$ cat config.mk
export PLATFORM = ihp-sg13g2
export DESIGN_NAME = uart_rx_param
export DESIGN_NICKNAME = d
export VERILOG_FILES = /design/src/rtl/uart_pkg.sv /design/src/rtl/uart_sync2.sv /design/src/rtl/uart_rx_param.sv
export SDC_FILE = /design/constraint.sdc
export NUM_CORES = 1
export LEC_CHECK = 0
export BUFFER_PORTS_ARGS = -buffer_cell sg13g2_buf_2
export CAP_MARGIN = 0
export CORE_MARGIN = 20
export CORE_UTILIZATION = 59
export CTS_CLUSTER_SIZE = 8
export DETAILED_ROUTE_END_ITERATION = 10
export GPL_TIMING_DRIVEN = 0
export PLACE_DENSITY = 0.81
export SLEW_MARGIN = 20
export SYNTH_ARGS = -nofsm -noshare
export SYNTH_HDL_FRONTEND = slang
export SYNTH_SLANG_ARGS = --single-unit
export TNS_END_PERCENT = 10
$ cat constraint.sdc
create_clock -name clk_i -period 1.9 [get_ports clk_i]
set_clock_uncertainty 0.2 [all_clocks]
set_input_delay 0.19 -clock clk_i [delete_from_list [all_inputs] [get_ports clk_i]]
set_output_delay 0.19 -clock clk_i [all_outputs]
set_load 0.005 [all_outputs]
$ cat src/rtl/uart_pkg.sv
// uart_pkg: shared types and defaults for the UART receive path.
//   uart_rx_state_e   receiver state encoding
//   UART_CLKS_PER_BIT default bit period in clocks (32.256 MHz / 115200)
//   UART_DATA_BITS    default payload width
//   calc_parity()     XOR-reduce helper, payload zero-extended to 9 bits
package uart_pkg;

  typedef enum logic [2:0] {
    IDLE   = 3'd0,
    START  = 3'd1,
    DATA   = 3'd2,
    PARITY = 3'd3,
    STOP   = 3'd4,
    BREAK  = 3'd5
  } uart_rx_state_e;

  localparam int UART_CLKS_PER_BIT = 280;
  localparam int UART_DATA_BITS    = 8;

  function automatic logic calc_parity(input logic [8:0] bits);
    return ^bits;
  endfunction

endpackage

$ cat src/rtl/uart_sync2.sv
// uart_sync2: two-flop synchroniser for a single asynchronous input.
//   RST_VAL  value both stages take during reset
//   clk_i    clock
//   rst_i    asynchronous active-high reset
//   d_i      asynchronous input
//   q_o      synchronised output (two clocks of latency)
module uart_sync2 #(
  parameter logic RST_VAL = 1'b1
) (
  input  logic clk_i,
  input  logic rst_i,
  input  logic d_i,
  output logic q_o
);

  logic meta_r;
  logic sync_r;

  // Two-stage capture of the asynchronous input.
  always_ff @(posedge clk_i or posedge rst_i) begin
    if (rst_i) begin
      meta_r <= RST_VAL;
      sync_r <= RST_VAL;
    end else begin
      meta_r <= d_i;
      sync_r <= meta_r;
    end
  end

  assign q_o = sync_r;

endmodule

$ cat src/rtl/uart_rx_param.sv
// uart_rx_param: parametrised UART receiver with a one-word ready/valid
// holding register, framing check, overrun detection and optional parity.
//
// Build option: define UART_RX_PARITY_EN to add a parity bit after the data
// bits, checked against PARITY_ODD. Without it parity_err_o is always 0.
//
// Ports:
//   clk_i        clock
//   rst_i        asynchronous active-high reset
//   rx_i         asynchronous serial line, idles high
//   data_o       received word (holding register)
//   valid_o      holding register full
//   ready_i      consumer accepts the word when valid_o && ready_i
//   frame_err_o  1-cycle pulse: stop bit sampled low
//   parity_err_o 1-cycle pulse: parity mismatch (word still delivered)
//   overrun_o    1-cycle pulse: completed word dropped, holding reg busy
module uart_rx_param
  import uart_pkg::*;
#(
  parameter int DATA_BITS    = UART_DATA_BITS,
  parameter int CLKS_PER_BIT = UART_CLKS_PER_BIT,
  parameter bit PARITY_ODD   = 1'b0
) (
  input  logic                 clk_i,
  input  logic                 rst_i,
  input  logic                 rx_i,
  output logic [DATA_BITS-1:0] data_o,
  output logic                 valid_o,
  input  logic                 ready_i,
  output logic                 frame_err_o,
  output logic                 parity_err_o,
  output logic                 overrun_o
);

  localparam int CNT_W = $clog2(CLKS_PER_BIT);
  localparam int IDX_W = $clog2(DATA_BITS + 1);
  localparam logic [CNT_W-1:0] CNT_LAST = CNT_W'(CLKS_PER_BIT - 1);
  localparam logic [CNT_W-1:0] CNT_HALF = CNT_W'(CLKS_PER_BIT / 2 - 1);
  localparam logic [IDX_W-1:0] IDX_LAST = IDX_W'(DATA_BITS - 1);

  logic                 rx_s;
  uart_rx_state_e       state_r;
  logic [CNT_W-1:0]     cnt_r;
  logic [IDX_W-1:0]     idx_r;
  logic [DATA_BITS-1:0] shift_r;
  logic [DATA_BITS-1:0] data_r;
  logic                 valid_r;
  logic                 frame_err_r;
  logic                 overrun_r;

  uart_sync2 #(.RST_VAL(1'b1)) u_sync (
    .clk_i (clk_i),
    .rst_i (rst_i),
    .d_i   (rx_i),
    .q_o   (rx_s)
  );

`ifdef UART_RX_PARITY_EN
  logic par_bit_r;
  logic par_err_r;
  logic par_bad_s;

  // Total XOR over payload and parity bit must equal the configured sense.
  assign par_bad_s = (calc_parity(9'(shift_r)) ^ par_bit_r) != PARITY_ODD;
  assign parity_err_o = par_err_r;
`else
  // PARITY_ODD has no effect in this build.
  assign parity_err_o = PARITY_ODD & 1'b0;
`endif

  // Receive FSM, holding register and error pulses.
  always_ff @(posedge clk_i or posedge rst_i) begin
    if (rst_i) begin
      state_r     <= IDLE;
      cnt_r       <= {CNT_W{1'b0}};
      idx_r       <= {IDX_W{1'b0}};
      shift_r     <= {DATA_BITS{1'b0}};
      data_r      <= {DATA_BITS{1'b0}};
      valid_r     <= 1'b0;
      frame_err_r <= 1'b0;
      overrun_r   <= 1'b0;
`ifdef UART_RX_PARITY_EN
      par_bit_r   <= 1'b0;
      par_err_r   <= 1'b0;
`endif
    end else begin
      frame_err_r <= 1'b0;
      overrun_r   <= 1'b0;
`ifdef UART_RX_PARITY_EN
      par_err_r   <= 1'b0;
`endif
      // Consumer handshake; a load below on the same cycle takes priority.
      if (valid_r && ready_i) begin
        valid_r <= 1'b0;
      end

      case (state_r)
        IDLE: begin
          if (!rx_s) begin
            cnt_r   <= {CNT_W{1'b0}};
            state_r <= START;
          end
        end

        // Re-check the line mid start bit to reject short glitches.
        START: begin
          if (cnt_r == CNT_HALF) begin
            cnt_r   <= {CNT_W{1'b0}};
            idx_r   <= {IDX_W{1'b0}};
            state_r <= rx_s ? IDLE : DATA;
          end else begin
            cnt_r <= cnt_r + 1'b1;
          end
        end

        // LSB arrives first, so shifting in from the top leaves bit 0 at [0].
        DATA: begin
          if (cnt_r == CNT_LAST) begin
            cnt_r   <= {CNT_W{1'b0}};
            shift_r <= {rx_s, shift_r[DATA_BITS-1:1]};
            if (idx_r == IDX_LAST) begin
`ifdef UART_RX_PARITY_EN
              state_r <= PARITY;
`else
              state_r <= STOP;
`endif
            end else begin
              idx_r <= idx_r + 1'b1;
            end
          end else begin
            cnt_r <= cnt_r + 1'b1;
          end
        end

`ifdef UART_RX_PARITY_EN
        PARITY: begin
          if (cnt_r == CNT_LAST) begin
            cnt_r     <= {CNT_W{1'b0}};
            par_bit_r <= rx_s;
            state_r   <= STOP;
          end else begin
            cnt_r <= cnt_r + 1'b1;
          end
        end
`endif

        // Returning to IDLE mid stop bit lets back-to-back frames through.
        STOP: begin
          if (cnt_r == CNT_LAST) begin
            cnt_r <= {CNT_W{1'b0}};
            if (rx_s) begin
              if (!valid_r || ready_i) begin
                data_r  <= shift_r;
                valid_r <= 1'b1;
              end else begin
                overrun_r <= 1'b1;
              end
`ifdef UART_RX_PARITY_EN
              par_err_r <= par_bad_s;
`endif
              state_r <= IDLE;
            end else begin
              frame_err_r <= 1'b1;
              state_r     <= BREAK;
            end
          end else begin
            cnt_r <= cnt_r + 1'b1;
          end
        end

        // A held-low line must release before another start bit counts.
        BREAK: begin
          if (rx_s) begin
            state_r <= IDLE;
          end
        end

        default: begin
          state_r <= IDLE;
        end
      endcase
    end
  end

  assign data_o      = data_r;
  assign valid_o     = valid_r;
  assign frame_err_o = frame_err_r;
  assign overrun_o   = overrun_r;

endmodule

==> flow_summary.ini, run 1 <==
[job]
max_cap_viol_count = 0

[clock_network]
cts_buffer_depth = 2
post_cts_setup_bufs = 0
cts.htree.levels = 3
postCtsResizedCells = 0
postCtsHoldBufs = 2
tritoncts = done
clock_latency_of_the_later_clocked_register_in_the_worst_skew_pair_ns = 0.22
cts_bufs_inserted = 9
cts.clk_slew.worst_paths_ns = 0.04
cts_root_buf = sg13g2_buf_4
tritoncts_num_sinks = 37

[route]
total_routed_wirelength_um = 5920
ant_nets = 0
wl_metal3_um = 2450
post-route-drc-count = 0
vias_per_cell = 6.79
vias = 1555
metal4_wirelength_um = 321
number_of_violations_reported_at_the_end_of_detailed_routing_iteration_0 = 145
post_drt_wl_per_cell_um = 25.9
detail_route.wirelength.metal2_um = 3150
detailedRoute.firstPassIterationCount = 4

[min_path]
worstHoldPathType = reg2reg
hold_path_depth = 0

[floorplan]
initial_cell_density_of_the_core_pct = 63.5
die_h_um = 117
core_area_um2 = 5480
die_width_um = 117
nWellTaps = 0
die-area_um2 = 13600
floorplan.io_pins = 16
placementRows = 19

[worst_setup_path]
worstRegToRegCells = 8
worstPathRequired_ns = 1.80
path_max_fanout = 8
crit_path_start_kind = register
timing.critical_path.to_type = register
timing.setup.critical_path_class = reg2reg
critical_path_arrival_ns = 1.49

[final_layout]
synthToLayoutAreaGrowth_pct = 11.5
seq_area_um2 = 1810
ratio_of_cells_with_drive_above_1_in_the_final_layout_pct = 14.8
multiInputGateArea_um2 = 1440
nNetsFinal = 232
utilization_pct = 70.8
num-fill-cells = 240
final_common_cell = sg13g2_dfrbpq_1
most-common-layout-cells = sg13g2_dfrbpq_1 (37), sg13g2_inv_1 (17), sg13g2_buf_1 (17), sg13g2_mux2_1 (17), sg13g2_o21ai_1 (16)
num_antenna_cells = 0

[yosys]
ys_seq_elements = 37
yosysTopAreaCellShare_pct = 52.1
synth-warning-count = 1
syn-mean-instance-area_um2 = 18.5
syn-num-nets = 192
synth_cells = 188
synth-seq-area-share_pct = 52.1
syn-cell-area_um2 = 3480
synth.top_cells.by_area = sg13g2_dfrbpq_1 (52%), sg13g2_mux2_1 (8.9%), sg13g2_o21ai_1 (4.2%)
synth_area_leader_cell = sg13g2_dfrbpq_1
synthDistinctLibCells = 31
yosys_most_used_dff = sg13g2_dfrbpq_1

[sta]
worst_slew_pin_slew_ns = 0.342
max_freq_mhz = 629
finalMaxSlewViolations = 0
slew_headroom_pct = 86.4
drv_fanout = 0
finalCriticalPeriod_ns = 1.59
grt_setup_unrepaired = no
hold_viol_final = 1
finalSetupViolCount = 0
setup_total_negative_slack_ns = 0
final.hold.worst_slack_ns = -0.000338
crit_share_post_route_pct = 83.7

[global_route]
grt_pass1_vias = 1588
wire_length_of_the_first_global_routing_pass_um = 9740
grt_start_max_net_pins = 9
overflow = 0
grt_antenna_before_repair = 0
grt_usage_pct = 6.27

[placement]
hpwl_um = 4520
place.gp.congestion = 0.505
placement.io_buffers = 14

[outcome]
run_status = complete, but fails checks
violations_in_the_final_reports = negative hold slack

[pwr]
pwr_density_cell_nw_per_um2 = 457
vdd_ir_drop_max_mv = 6.10
power.leakage_nw = 124
[final timing paths]
check                                   startpoint                     end  slack (ns)
min in group asynchronous                    rst_i    cnt_r[1]$_DFFE_PP0P_        0.20
setup reg to reg              cnt_r[4]$_DFFE_PP0P_  shift_r[7]$_DFFE_PP0P_        0.31
max in group asynchronous                    rst_i   data_o[3]$_DFFE_PP0P_        0.75
hold / removal             u_sync.meta_r$_DFF_PP1_    u_sync.q_o$_DFF_PP1_     -0.0003
setup / recovery              cnt_r[4]$_DFFE_PP0P_  shift_r[7]$_DFFE_PP0P_        0.31
hold reg to reg            u_sync.meta_r$_DFF_PP1_    u_sync.q_o$_DFF_PP1_     -0.0003
[cell usage after synthesis, drive strengths merged (6+ instances only)]
| library cell | instances |
|---|---|
| nor4 | 6 |
| nand3 | 7 |
| inv | 14 |
| nand2 | 11 |
| mux2 | 17 |
| nor2 | 8 |
| nand4 | 10 |
| o21ai | 16 |
| dfrbpq | 37 |
| buf | 11 |
[layer usage]
metal	vias to the layer above	share of wire [%]	GRT usage (%)
Metal1	781	-	-
Metal5	-	0	0
Metal2	704	53	16.1
Metal3	70	41	9.55
Metal4	0	5.4	0.275
[worst max-delay path, stage by stage, from the launching register on]
cell and delay (ns):
sg13g2_dfrbpq_1 0.19, sg13g2_buf_8 0.07, sg13g2_buf_1 0.14, sg13g2_and4_1 0.19, sg13g2_buf_4 0.11, sg13g2_and3_2 0.19
sg13g2_and2_1 0.12, sg13g2_buf_8 0.09, sg13g2_mux2_1 0.16
[stage by stage]
stage	cell area, um^2	setup slack, ns	instances	power (mW)
after floorplan	3480	0.568	188	1.36
after global placement	3610	0.391	202	1.40
after detailed placement	3700	0.319	215	1.43
after CTS	3880	0.308	229	1.78
after global routing	3880	0.228	229	1.84
final	3880	0.310	229	1.77
[registers in the layout, indices dropped and copies added (netlist names), 3 cells and up]
| name | flops |
|---|---|
| cnt_r | 9 |
| state_r | 3 |
| idx_r | 4 |
| data_o | 8 |
| shift_r | 8 |
[power by group]
group | total (mW) | switching [mW] | internal [mW]
clock | 0.349 | 0.171 | 0.178
combinational | 0.213 | 0.117 | 0.0960
sequential | 1.21 | 0.0727 | 1.14
total | 1.77 | 0.361 | 1.41
[final cells by class]
| type | instances | area share, % |
|---|---|---|
| plain buffers | 11 | 3.69 |
| clock buffers | 9 | 3.36 |
| clock inverters | 3 | 0.421 |
| inverters | 14 | 1.96 |
| multi-input cells | 125 | 37.1 |
| tie cells | 1 | 0.187 |
| repair buffers | 29 | 6.54 |
| flip-flops and latches | 37 | 46.7 |
[kinds of logic (layout without fill, tap and decap cells)]
family / count (synthesis) / count (layout) / share of synthesized area (%)
AND/OR/NAND/NOR: 71 / 71 / 20.9
flip-flops: 37 / 37 / 52.1
AO/OA/AOI/OAI: 33 / 33 / 10.0
buffers and inverters: 25 / 66 / 6.31
multiplexers: 17 / 17 / 8.86
XOR/XNOR: 4 / 4 / 1.67
other: 1 / 1 / 0.208
Note: power is estimated with default switching activity, not from simulation.
==> inputs of run 2 (changes only) <==
--- a/config.mk
+++ b/config.mk
@@ -8,11 +8,11 @@
 export BUFFER_PORTS_ARGS = -buffer_cell sg13g2_buf_2
 export CAP_MARGIN = 0
 export CORE_MARGIN = 20
-export CORE_UTILIZATION = 59
+export CORE_UTILIZATION = 53
 export CTS_CLUSTER_SIZE = 8
 export DETAILED_ROUTE_END_ITERATION = 10
 export GPL_TIMING_DRIVEN = 0
-export PLACE_DENSITY = 0.81
+export PLACE_DENSITY = 0.77
 export SLEW_MARGIN = 20
 export SYNTH_ARGS = -nofsm -noshare
 export SYNTH_HDL_FRONTEND = slang
==> constraint.sdc (replaced) <==
create_clock -name clk_i -period 1.3 [get_ports clk_i]
set_clock_uncertainty 0.2 [all_clocks]
set_input_delay 0.13 -clock clk_i [delete_from_list [all_inputs] [get_ports clk_i]]
set_output_delay 0.13 -clock clk_i [all_outputs]
set_load 0.005 [all_outputs]
==> run 2 against run 1 <==
  * Core utilization is 1.9 points lower
  * Critical path type unchanged
  * Sequential share of layout area is 3.2 points lower
  * Critical path depth is 2 lower
  * First-iteration DRC count is 0.69% lower
  * Cell count is 11% higher
  * Worst hold slack improved by 0.0071 ns
  * Global-route usage is 0.091 points higher
  * Largest cell class unchanged
  * The flow finishes with violations (negative setup slack)
  * Setup slack worse by 0.40 ns
  * Sequential power is 46% higher
==> flow_summary.ini, run 2 (synthesis gave the netlist of run 1 again) <==
[route]
detailedRoute.firstPassIterationCount = 4
ant_nets = 0
post-route-drc-count = 0
number_of_violations_reported_at_the_end_of_detailed_routing_iteration_0 = 144
vias_per_cell = 6.79
vias = 1725
post_drt_wl_per_cell_um = 25.6
total_routed_wirelength_um = 6510

[placement]
pre_cts_slack_ns = -0.235
placed_cells_incl_taps = 215
hpwl_um = 4410
placement.io_buffers = 14
place.gp.congestion = 0.481

[final_layout]
final_cell_count_without_fillers = 254
ratio_of_cells_with_drive_above_1_in_the_final_layout_pct = 23.6
final_common_cell = sg13g2_buf_1
most-common-layout-cells = sg13g2_buf_1 (34), sg13g2_dfrbpq_1 (28), sg13g2_buf_2 (19)
synthToLayoutAreaGrowth_pct = 20.7
utilization_pct = 69.0
largest_register = cnt_r
nNetsFinal = 253
num_antenna_cells = 0
largest_register_ff_count = 9
num-fill-cells = 269

[worst_setup_path]
worstPathRequired_ns = 1.21
worst_r2r_endpoint = idx_r[2]$_DFFE_PP0P_
critical_path.reg2reg.startpoint = cnt_r[4]$_DFFE_PP0P_
worstPathCellList = buf_8, buf_2, nand2b_1, nor4_2, a221oi_1, a21o_1
worst_path_max_stage_delay_ns = 0.31
reg2reg_slack_ns = -0.09
critical_path.slowest_cell = sg13g2_nor4_2
worst_setup_path_endpoint = idx_r[2]$_DFFE_PP0P_
critical_path_arrival_ns = 1.30
path_max_fanout = 7
crit_path_start_kind = register
timing.setup.critical_path_class = reg2reg
timing.critical_path.to_type = register
cp_launch_point = cnt_r[4]$_DFFE_PP0P_
worstRegToRegCells = 6

[floorplan]
die_width_um = 121
floorplan.io_pins = 16
die_h_um = 121
placementRows = 20
nWellTaps = 0
die-area_um2 = 14700
core_area_um2 = 6100
initial_cell_density_of_the_core_pct = 57.1

[pwr]
pwr_density_cell_nw_per_um2 = 659
power.combinational.fraction_pct = 15.7
power_report.internal_total_mw = 2.18
vdd_ir_drop_max_mv = 3.99
power.net_switching_uw = 587
power.switching_fraction_pct = 21.2
sequentialPowerShare_pct = 63.8
pwr-share-clk_pct = 20.5
power.leakage_nw = 148

[sta]
hold_viol_final = 0
finalMaxSlewViolations = 0
final.hold.worst_slack_ns = 0.00672
max_freq_mhz = 720
post-route-worst-setup-slack_ns = -0.0887
finalSetupViolCount = 26
grt_setup_unrepaired = yes
drv_fanout = 0
finalCriticalPeriod_ns = 1.39
crit_share_post_route_pct = 107
slew_headroom_pct = 86.0
worst_slew_pin_slew_ns = 0.351

[clock_network]
tritoncts_num_sinks = 37
cts.htree.levels = 3
cts_buffer_depth = 2
cts_root_buf = sg13g2_buf_4
cts.clk_slew.worst_paths_ns = 0.04
clock_latency_of_the_later_clocked_register_in_the_worst_skew_pair_ns = 0.22
cts_bufs_inserted = 9
tritoncts = done

[min_path]
worstHoldPathType = reg2reg

[global_route]
grt_usage_pct = 6.36
overflow = 0
wire_length_of_the_first_global_routing_pass_um = 10300
grt_start_max_net_pins = 9
grt_pass1_vias = 1613
grt_antenna_before_repair = 0

[outcome]
violations_in_the_final_reports = negative setup slack
run_status = complete, but fails checks

[job]
max_cap_viol_count = 0
## run 2: changes by cell type in the layout (fill, tap and decap cells not counted), moves of 2 or more
cell	change
sg13g2_buf_1	+17
sg13g2_dfrbpq_1	-9
sg13g2_dfrbpq_2	+9
sg13g2_buf_8	+5
sg13g2_buf_2	+4
sg13g2_nor2b_1	-2
sg13g2_nor2b_2	+2
## run 2: area by class of cell
class / count / area (um^2) / share of cell area (%)
buffer: 8 / 114 / 2.72
multi-input combinational: 125 / 1480 / 35.3
tie: 1 / 7.26 / 0.173
clock inverter: 3 / 16.3 / 0.388
timing repair buffer: 53 / 517 / 12.3
inverter: 14 / 78.0 / 1.86
sequential: 37 / 1830 / 43.5
clock buffer: 13 / 160 / 3.80
## run 2: routing by layer
| metal | vias up | GRT usage (%) | wire (um) |
|---|---|---|---|
| Metal5 | - | 0 | 0 |
| Metal4 | 0 | 0.562 | 344 |
| Metal3 | 78 | 9.53 | 2750 |
| Metal2 | 816 | 16.3 | 3420 |
| Metal1 | 831 | - | - |
## run 2: what timing repair did
action | 4_1_cts | 5_1_grt
gates cloned | 0 | 0
hold buffers | 2 | 0
hold endpoints to repair | 3 | 0
setup buffers | 10 | 14
pin swaps | 10 | 14
endpoints found under the setup margin | 35 | 35
gates resized for setup | 20 | 12
## run 2: critical path, delay by kind of cell, from the launching register on
kind / cells / cell delay (ns)
simple gates: 2 / 0.40
compound gates: 2 / 0.32
flops: 1 / 0.20
buf+inv: 2 / 0.15
## run 2: worst min-delay path by stage
| stage | start | endpoint | slack (ns) | cells after the start |
|---|---|---|---|---|
| final | u_sync.meta_r$_DFF_PP1_ | u_sync.q_o$_DFF_PP1_ | 0.007 | 0 |
| after global routing | u_sync.meta_r$_DFF_PP1_ | u_sync.q_o$_DFF_PP1_ | 0.009 | 0 |
| after CTS | u_sync.meta_r$_DFF_PP1_ | u_sync.q_o$_DFF_PP1_ | 0.007 | 0 |
| after detailed placement | u_sync.meta_r$_DFF_PP1_ | u_sync.q_o$_DFF_PP1_ | -0.005 | 0 |
| after global placement | u_sync.meta_r$_DFF_PP1_ | u_sync.q_o$_DFF_PP1_ | -0.01 | 0 |
| after floorplan | rx_i | u_sync.meta_r$_DFF_PP1_ | -0.02 | 1 |
## run 2: metrics by stage
stage	total power [mW]	TNS [ns]	area [um^2]
after floorplan	2.00	-0.00991	3500
after global placement	2.06	-7.63	3630
after detailed placement	2.09	-5.56	3720
after CTS	2.70	-1.08	4060
after global routing	2.87	-2.96	4200
final	2.77	-1.56	4200
## run 2: power by group through the flow
stage / Sequential [mW] / Combinational (mW) / Clock, mW
floorplan: 1.76 / 0.236 / 0
global placement: 1.78 / 0.276 / 0
detailed placement: 1.79 / 0.303 / 0
CTS: 1.78 / 0.340 / 0.580
global route: 1.78 / 0.473 / 0.621
finish: 1.77 / 0.434 / 0.568
==> inputs of run 3 (changes only) <==
--- a/config.mk
+++ b/config.mk
@@ -5,10 +5,12 @@
 export SDC_FILE = /design/constraint.sdc
 export NUM_CORES = 1
 export LEC_CHECK = 0
+export ABC_AREA = 1
 export BUFFER_PORTS_ARGS = -buffer_cell sg13g2_buf_2
 export CAP_MARGIN = 0
 export CORE_MARGIN = 20
 export CORE_UTILIZATION = 53
+export CTS_CLUSTER_DIAMETER = 80
 export CTS_CLUSTER_SIZE = 8
 export DETAILED_ROUTE_END_ITERATION = 10
 export GPL_TIMING_DRIVEN = 0
==> run 3 against run 2 <==
  * The flow now finishes without violations
  * Maximum frequency grew 7.8%
  * Worst hold slack gained 0.071 ns
  * Power grew 16%
  * Via count shrank 5.8%
  * Sequential share of layout area grew 0.75 points
  * Cell count grew 14%
  * Global-route usage shrank 0.57 points
  * Largest cell class unchanged
==> flow_summary.ini, run 3 <==
[worst_setup_path]
timing.setup.critical_path_class = reg2reg
critical_path.reg2reg.startpoint = cnt_r[7]$_DFFE_PP0P_
timing.critical_path.to_type = register
worstRegToRegCells = 9
reg2reg_slack_ns = 0.01
critical_path_arrival_ns = 1.19
worst_r2r_endpoint = state_r[2]$_DFFE_PP0P_
path_max_fanout = 7
worstPathRequired_ns = 1.21
crit_path_start_kind = register

[sta]
post-route-worst-setup-slack_ns = 0.0117
setup_total_negative_slack_ns = 0
final.hold.worst_slack_ns = 0.0780
finalSetupViolCount = 0
finalMaxSlewViolations = 0
grt_setup_unrepaired = yes
drv_fanout = 0
max_freq_mhz = 776
crit_share_post_route_pct = 99.1
worst_slew_pin_slew_ns = 0.226
slew_headroom_pct = 91.0
finalCriticalPeriod_ns = 1.29
hold_viol_final = 0

[pwr]
vdd_ir_drop_max_mv = 8.57
pwr_density_cell_nw_per_um2 = 779
power.leakage_nw = 142

[yosys]
synth-seq-area-share_pct = 52.8
post_synthesis_share_of_cell_area_spent_on_and_or_nand_and_nor_gates_pct = 29.8
syn-num-nets = 235
synthDistinctLibCells = 23
dominant_combinational_cell_family_by_area_after_synthesis = simple AND/OR/NAND/NOR gates
syn-cell-area_um2 = 3430
yosys_most_used_dff = sg13g2_dfrbpq_1
ys_seq_elements = 37
synth_area_leader_cell = sg13g2_dfrbpq_1
yosysTopAreaCellShare_pct = 52.8
compound_gate_fraction_of_synth_area_pct = 7.40
synthTopCellsByCount = sg13g2_nand2_1 (47), sg13g2_dfrbpq_1 (37), sg13g2_nor2_1 (35)
synth-warning-count = 1
synth_cells = 231
synth.top_cells.by_area = sg13g2_dfrbpq_1 (53%), sg13g2_nand2_1 (9.9%), sg13g2_nor2_1 (7.4%)
xor_xnor_share_of_the_synthesized_area_pct = 1.27
synth.area.mux_share_pct = 0
leading_cell_type_by_number_of_instances_after_synthesis = sg13g2_nand2_1
syn-mean-instance-area_um2 = 14.9

[final_layout]
nNetsFinal = 292
largest_register_ff_count = 9
utilization_pct = 68.3
ratio_of_cells_with_drive_above_1_in_the_final_layout_pct = 26.6
most-common-layout-cells = sg13g2_nand2_1 (44), sg13g2_inv_1 (28), sg13g2_dfrbpq_1 (27)
largest_register = cnt_r
final_common_cell = sg13g2_nand2_1
synthToLayoutAreaGrowth_pct = 20.4
num_antenna_cells = 0

[route]
vias_per_cell = 5.62
post_drt_wl_per_cell_um = 20.5
detailedRoute.firstPassIterationCount = 4
post-route-drc-count = 0
total_routed_wirelength_um = 5920
metal4_wirelength_um = 138
number_of_violations_reported_at_the_end_of_detailed_routing_iteration_0 = 82
ant_nets = 0
vias = 1625
wl_metal3_um = 2520
detail_route.wirelength.metal2_um = 3260

[floorplan]
die-area_um2 = 14500
nWellTaps = 0
core_area_um2 = 6060
die_h_um = 121
placementRows = 20
die_width_um = 121
floorplan.io_pins = 16
initial_cell_density_of_the_core_pct = 56.7

[placement]
pre_cts_slack_ns = -0.195
place.gp.congestion = 0.473
hpwl_um = 4070
placement.io_buffers = 14

[clock_network]
cts_root_buf = sg13g2_buf_4
cts_buffer_depth = 2
tritoncts_num_sinks = 37
cts.clk_slew.worst_paths_ns = 0.04
clock_latency_of_the_later_clocked_register_in_the_worst_skew_pair_ns = 0.22
cts_bufs_inserted = 9
cts.htree.levels = 3
tritoncts = done

[min_path]
worstHoldPathType = reg2reg
timing.hold.worst.start = idx_r[3]$_DFFE_PP0P_
hold_path_depth = 2
timing.hold.worst_endpoint = idx_r[3]$_DFFE_PP0P_

[outcome]
run_status = completed

[global_route]
wire_length_of_the_first_global_routing_pass_um = 9170
grt_pass1_vias = 1605
grt_antenna_before_repair = 0
grt_usage_pct = 5.79
overflow = 0
grt_start_max_net_pins = 9

[job]
max_cap_viol_count = 0
[run 3: cell count changes in the layout (fill, tap and decap cells not counted), moves of 12 or more]
cell / previous run / this run
sg13g2_mux2_1: 17 / 0
sg13g2_nor2_1: 8 / 26
sg13g2_nor2_2: 0 / 13
sg13g2_a21oi_1: 4 / 19
sg13g2_nand2_1: 11 / 44
sg13g2_inv_1: 16 / 28
sg13g2_buf_1: 34 / 20
[run 3: through the flow]
stage	instance area [um^2]	total power, mW	cells
CTS	3970	3.12	279
detailed placement	3630	2.53	255
floorplan	3430	2.36	231
global route	4140	3.38	289
global placement	3560	2.50	245
finish	4140	3.22	289
[run 3: where the power goes]
part           internal (mW)  total [mW]  switching, mW
Sequential              1.71        1.79         0.0792
Combinational          0.385       0.909          0.524
Clock                  0.260       0.522          0.261
Total                   2.36        3.22          0.864
[run 3: logic make-up after synthesis]
family,after synthesis
xor+xnor,3
buf+inv,37
compound gates,28
other cells,1
flops,37
simple gates,125
[run 3: cell type report]
class	instances	area, um^2
buffer	7	131
clock buffer	9	131
clock inverter	3	16.3
fill	308	1920
inverter	30	176
multi-input combinational	156	1380
sequential	37	1830
tie	1	7.26
timing repair buffer	46	466
[run 3: per-layer routing]
layer / up-vias / global-route usage (%) / part of all wire, %
Metal3: 33 / 8.92 / 43
Metal4: 0 / 0 / 2.3
Metal5: - / 0 / 0
Metal1: 874 / - / -
Metal2: 718 / 15.0 / 55
[run 3: critical path, stage by stage (launching register included)]
cell and delay (ns):
sg13g2_dfrbpq_2 0.20, sg13g2_buf_1 0.08, sg13g2_nor2_2 0.07, sg13g2_nand2_2 0.07
sg13g2_nor3_2 0.09, sg13g2_buf_2 0.11, sg13g2_nor2_2 0.03, sg13g2_nor2_2 0.14
sg13g2_nand3_1 0.12, sg13g2_nand2_1 0.06
[run 3: how the worst max path moves through the flow]
stage,startpoint,to,depth (start not counted)
floorplan,rst_i,cnt_r[0]$_DFFE_PP0P_,1
global placement,rst_i,cnt_r[7]$_DFFE_PP0P_,2
detailed placement,cnt_r[4]$_DFFE_PP0P_,data_o[4]$_DFFE_PP0P_,9
CTS,cnt_r[7]$_DFFE_PP0P_,shift_r[7]$_DFFE_PP0P_,9
global route,cnt_r[7]$_DFFE_PP0P_,shift_r[7]$_DFFE_PP0P_,9
finish,cnt_r[7]$_DFFE_PP0P_,state_r[2]$_DFFE_PP0P_,9
[run 3: what timing repair did]
| action | 4_1_cts | 5_1_grt |
|---|---|---|
| hold buffers | 3 | 0 |
| pin swaps | 7 | 11 |
| setup buffers | 9 | 10 |
| hold endpoints to repair | 4 | 0 |
| endpoints found under the setup margin | 28 | 27 |
| gates resized for setup | 21 | 20 |
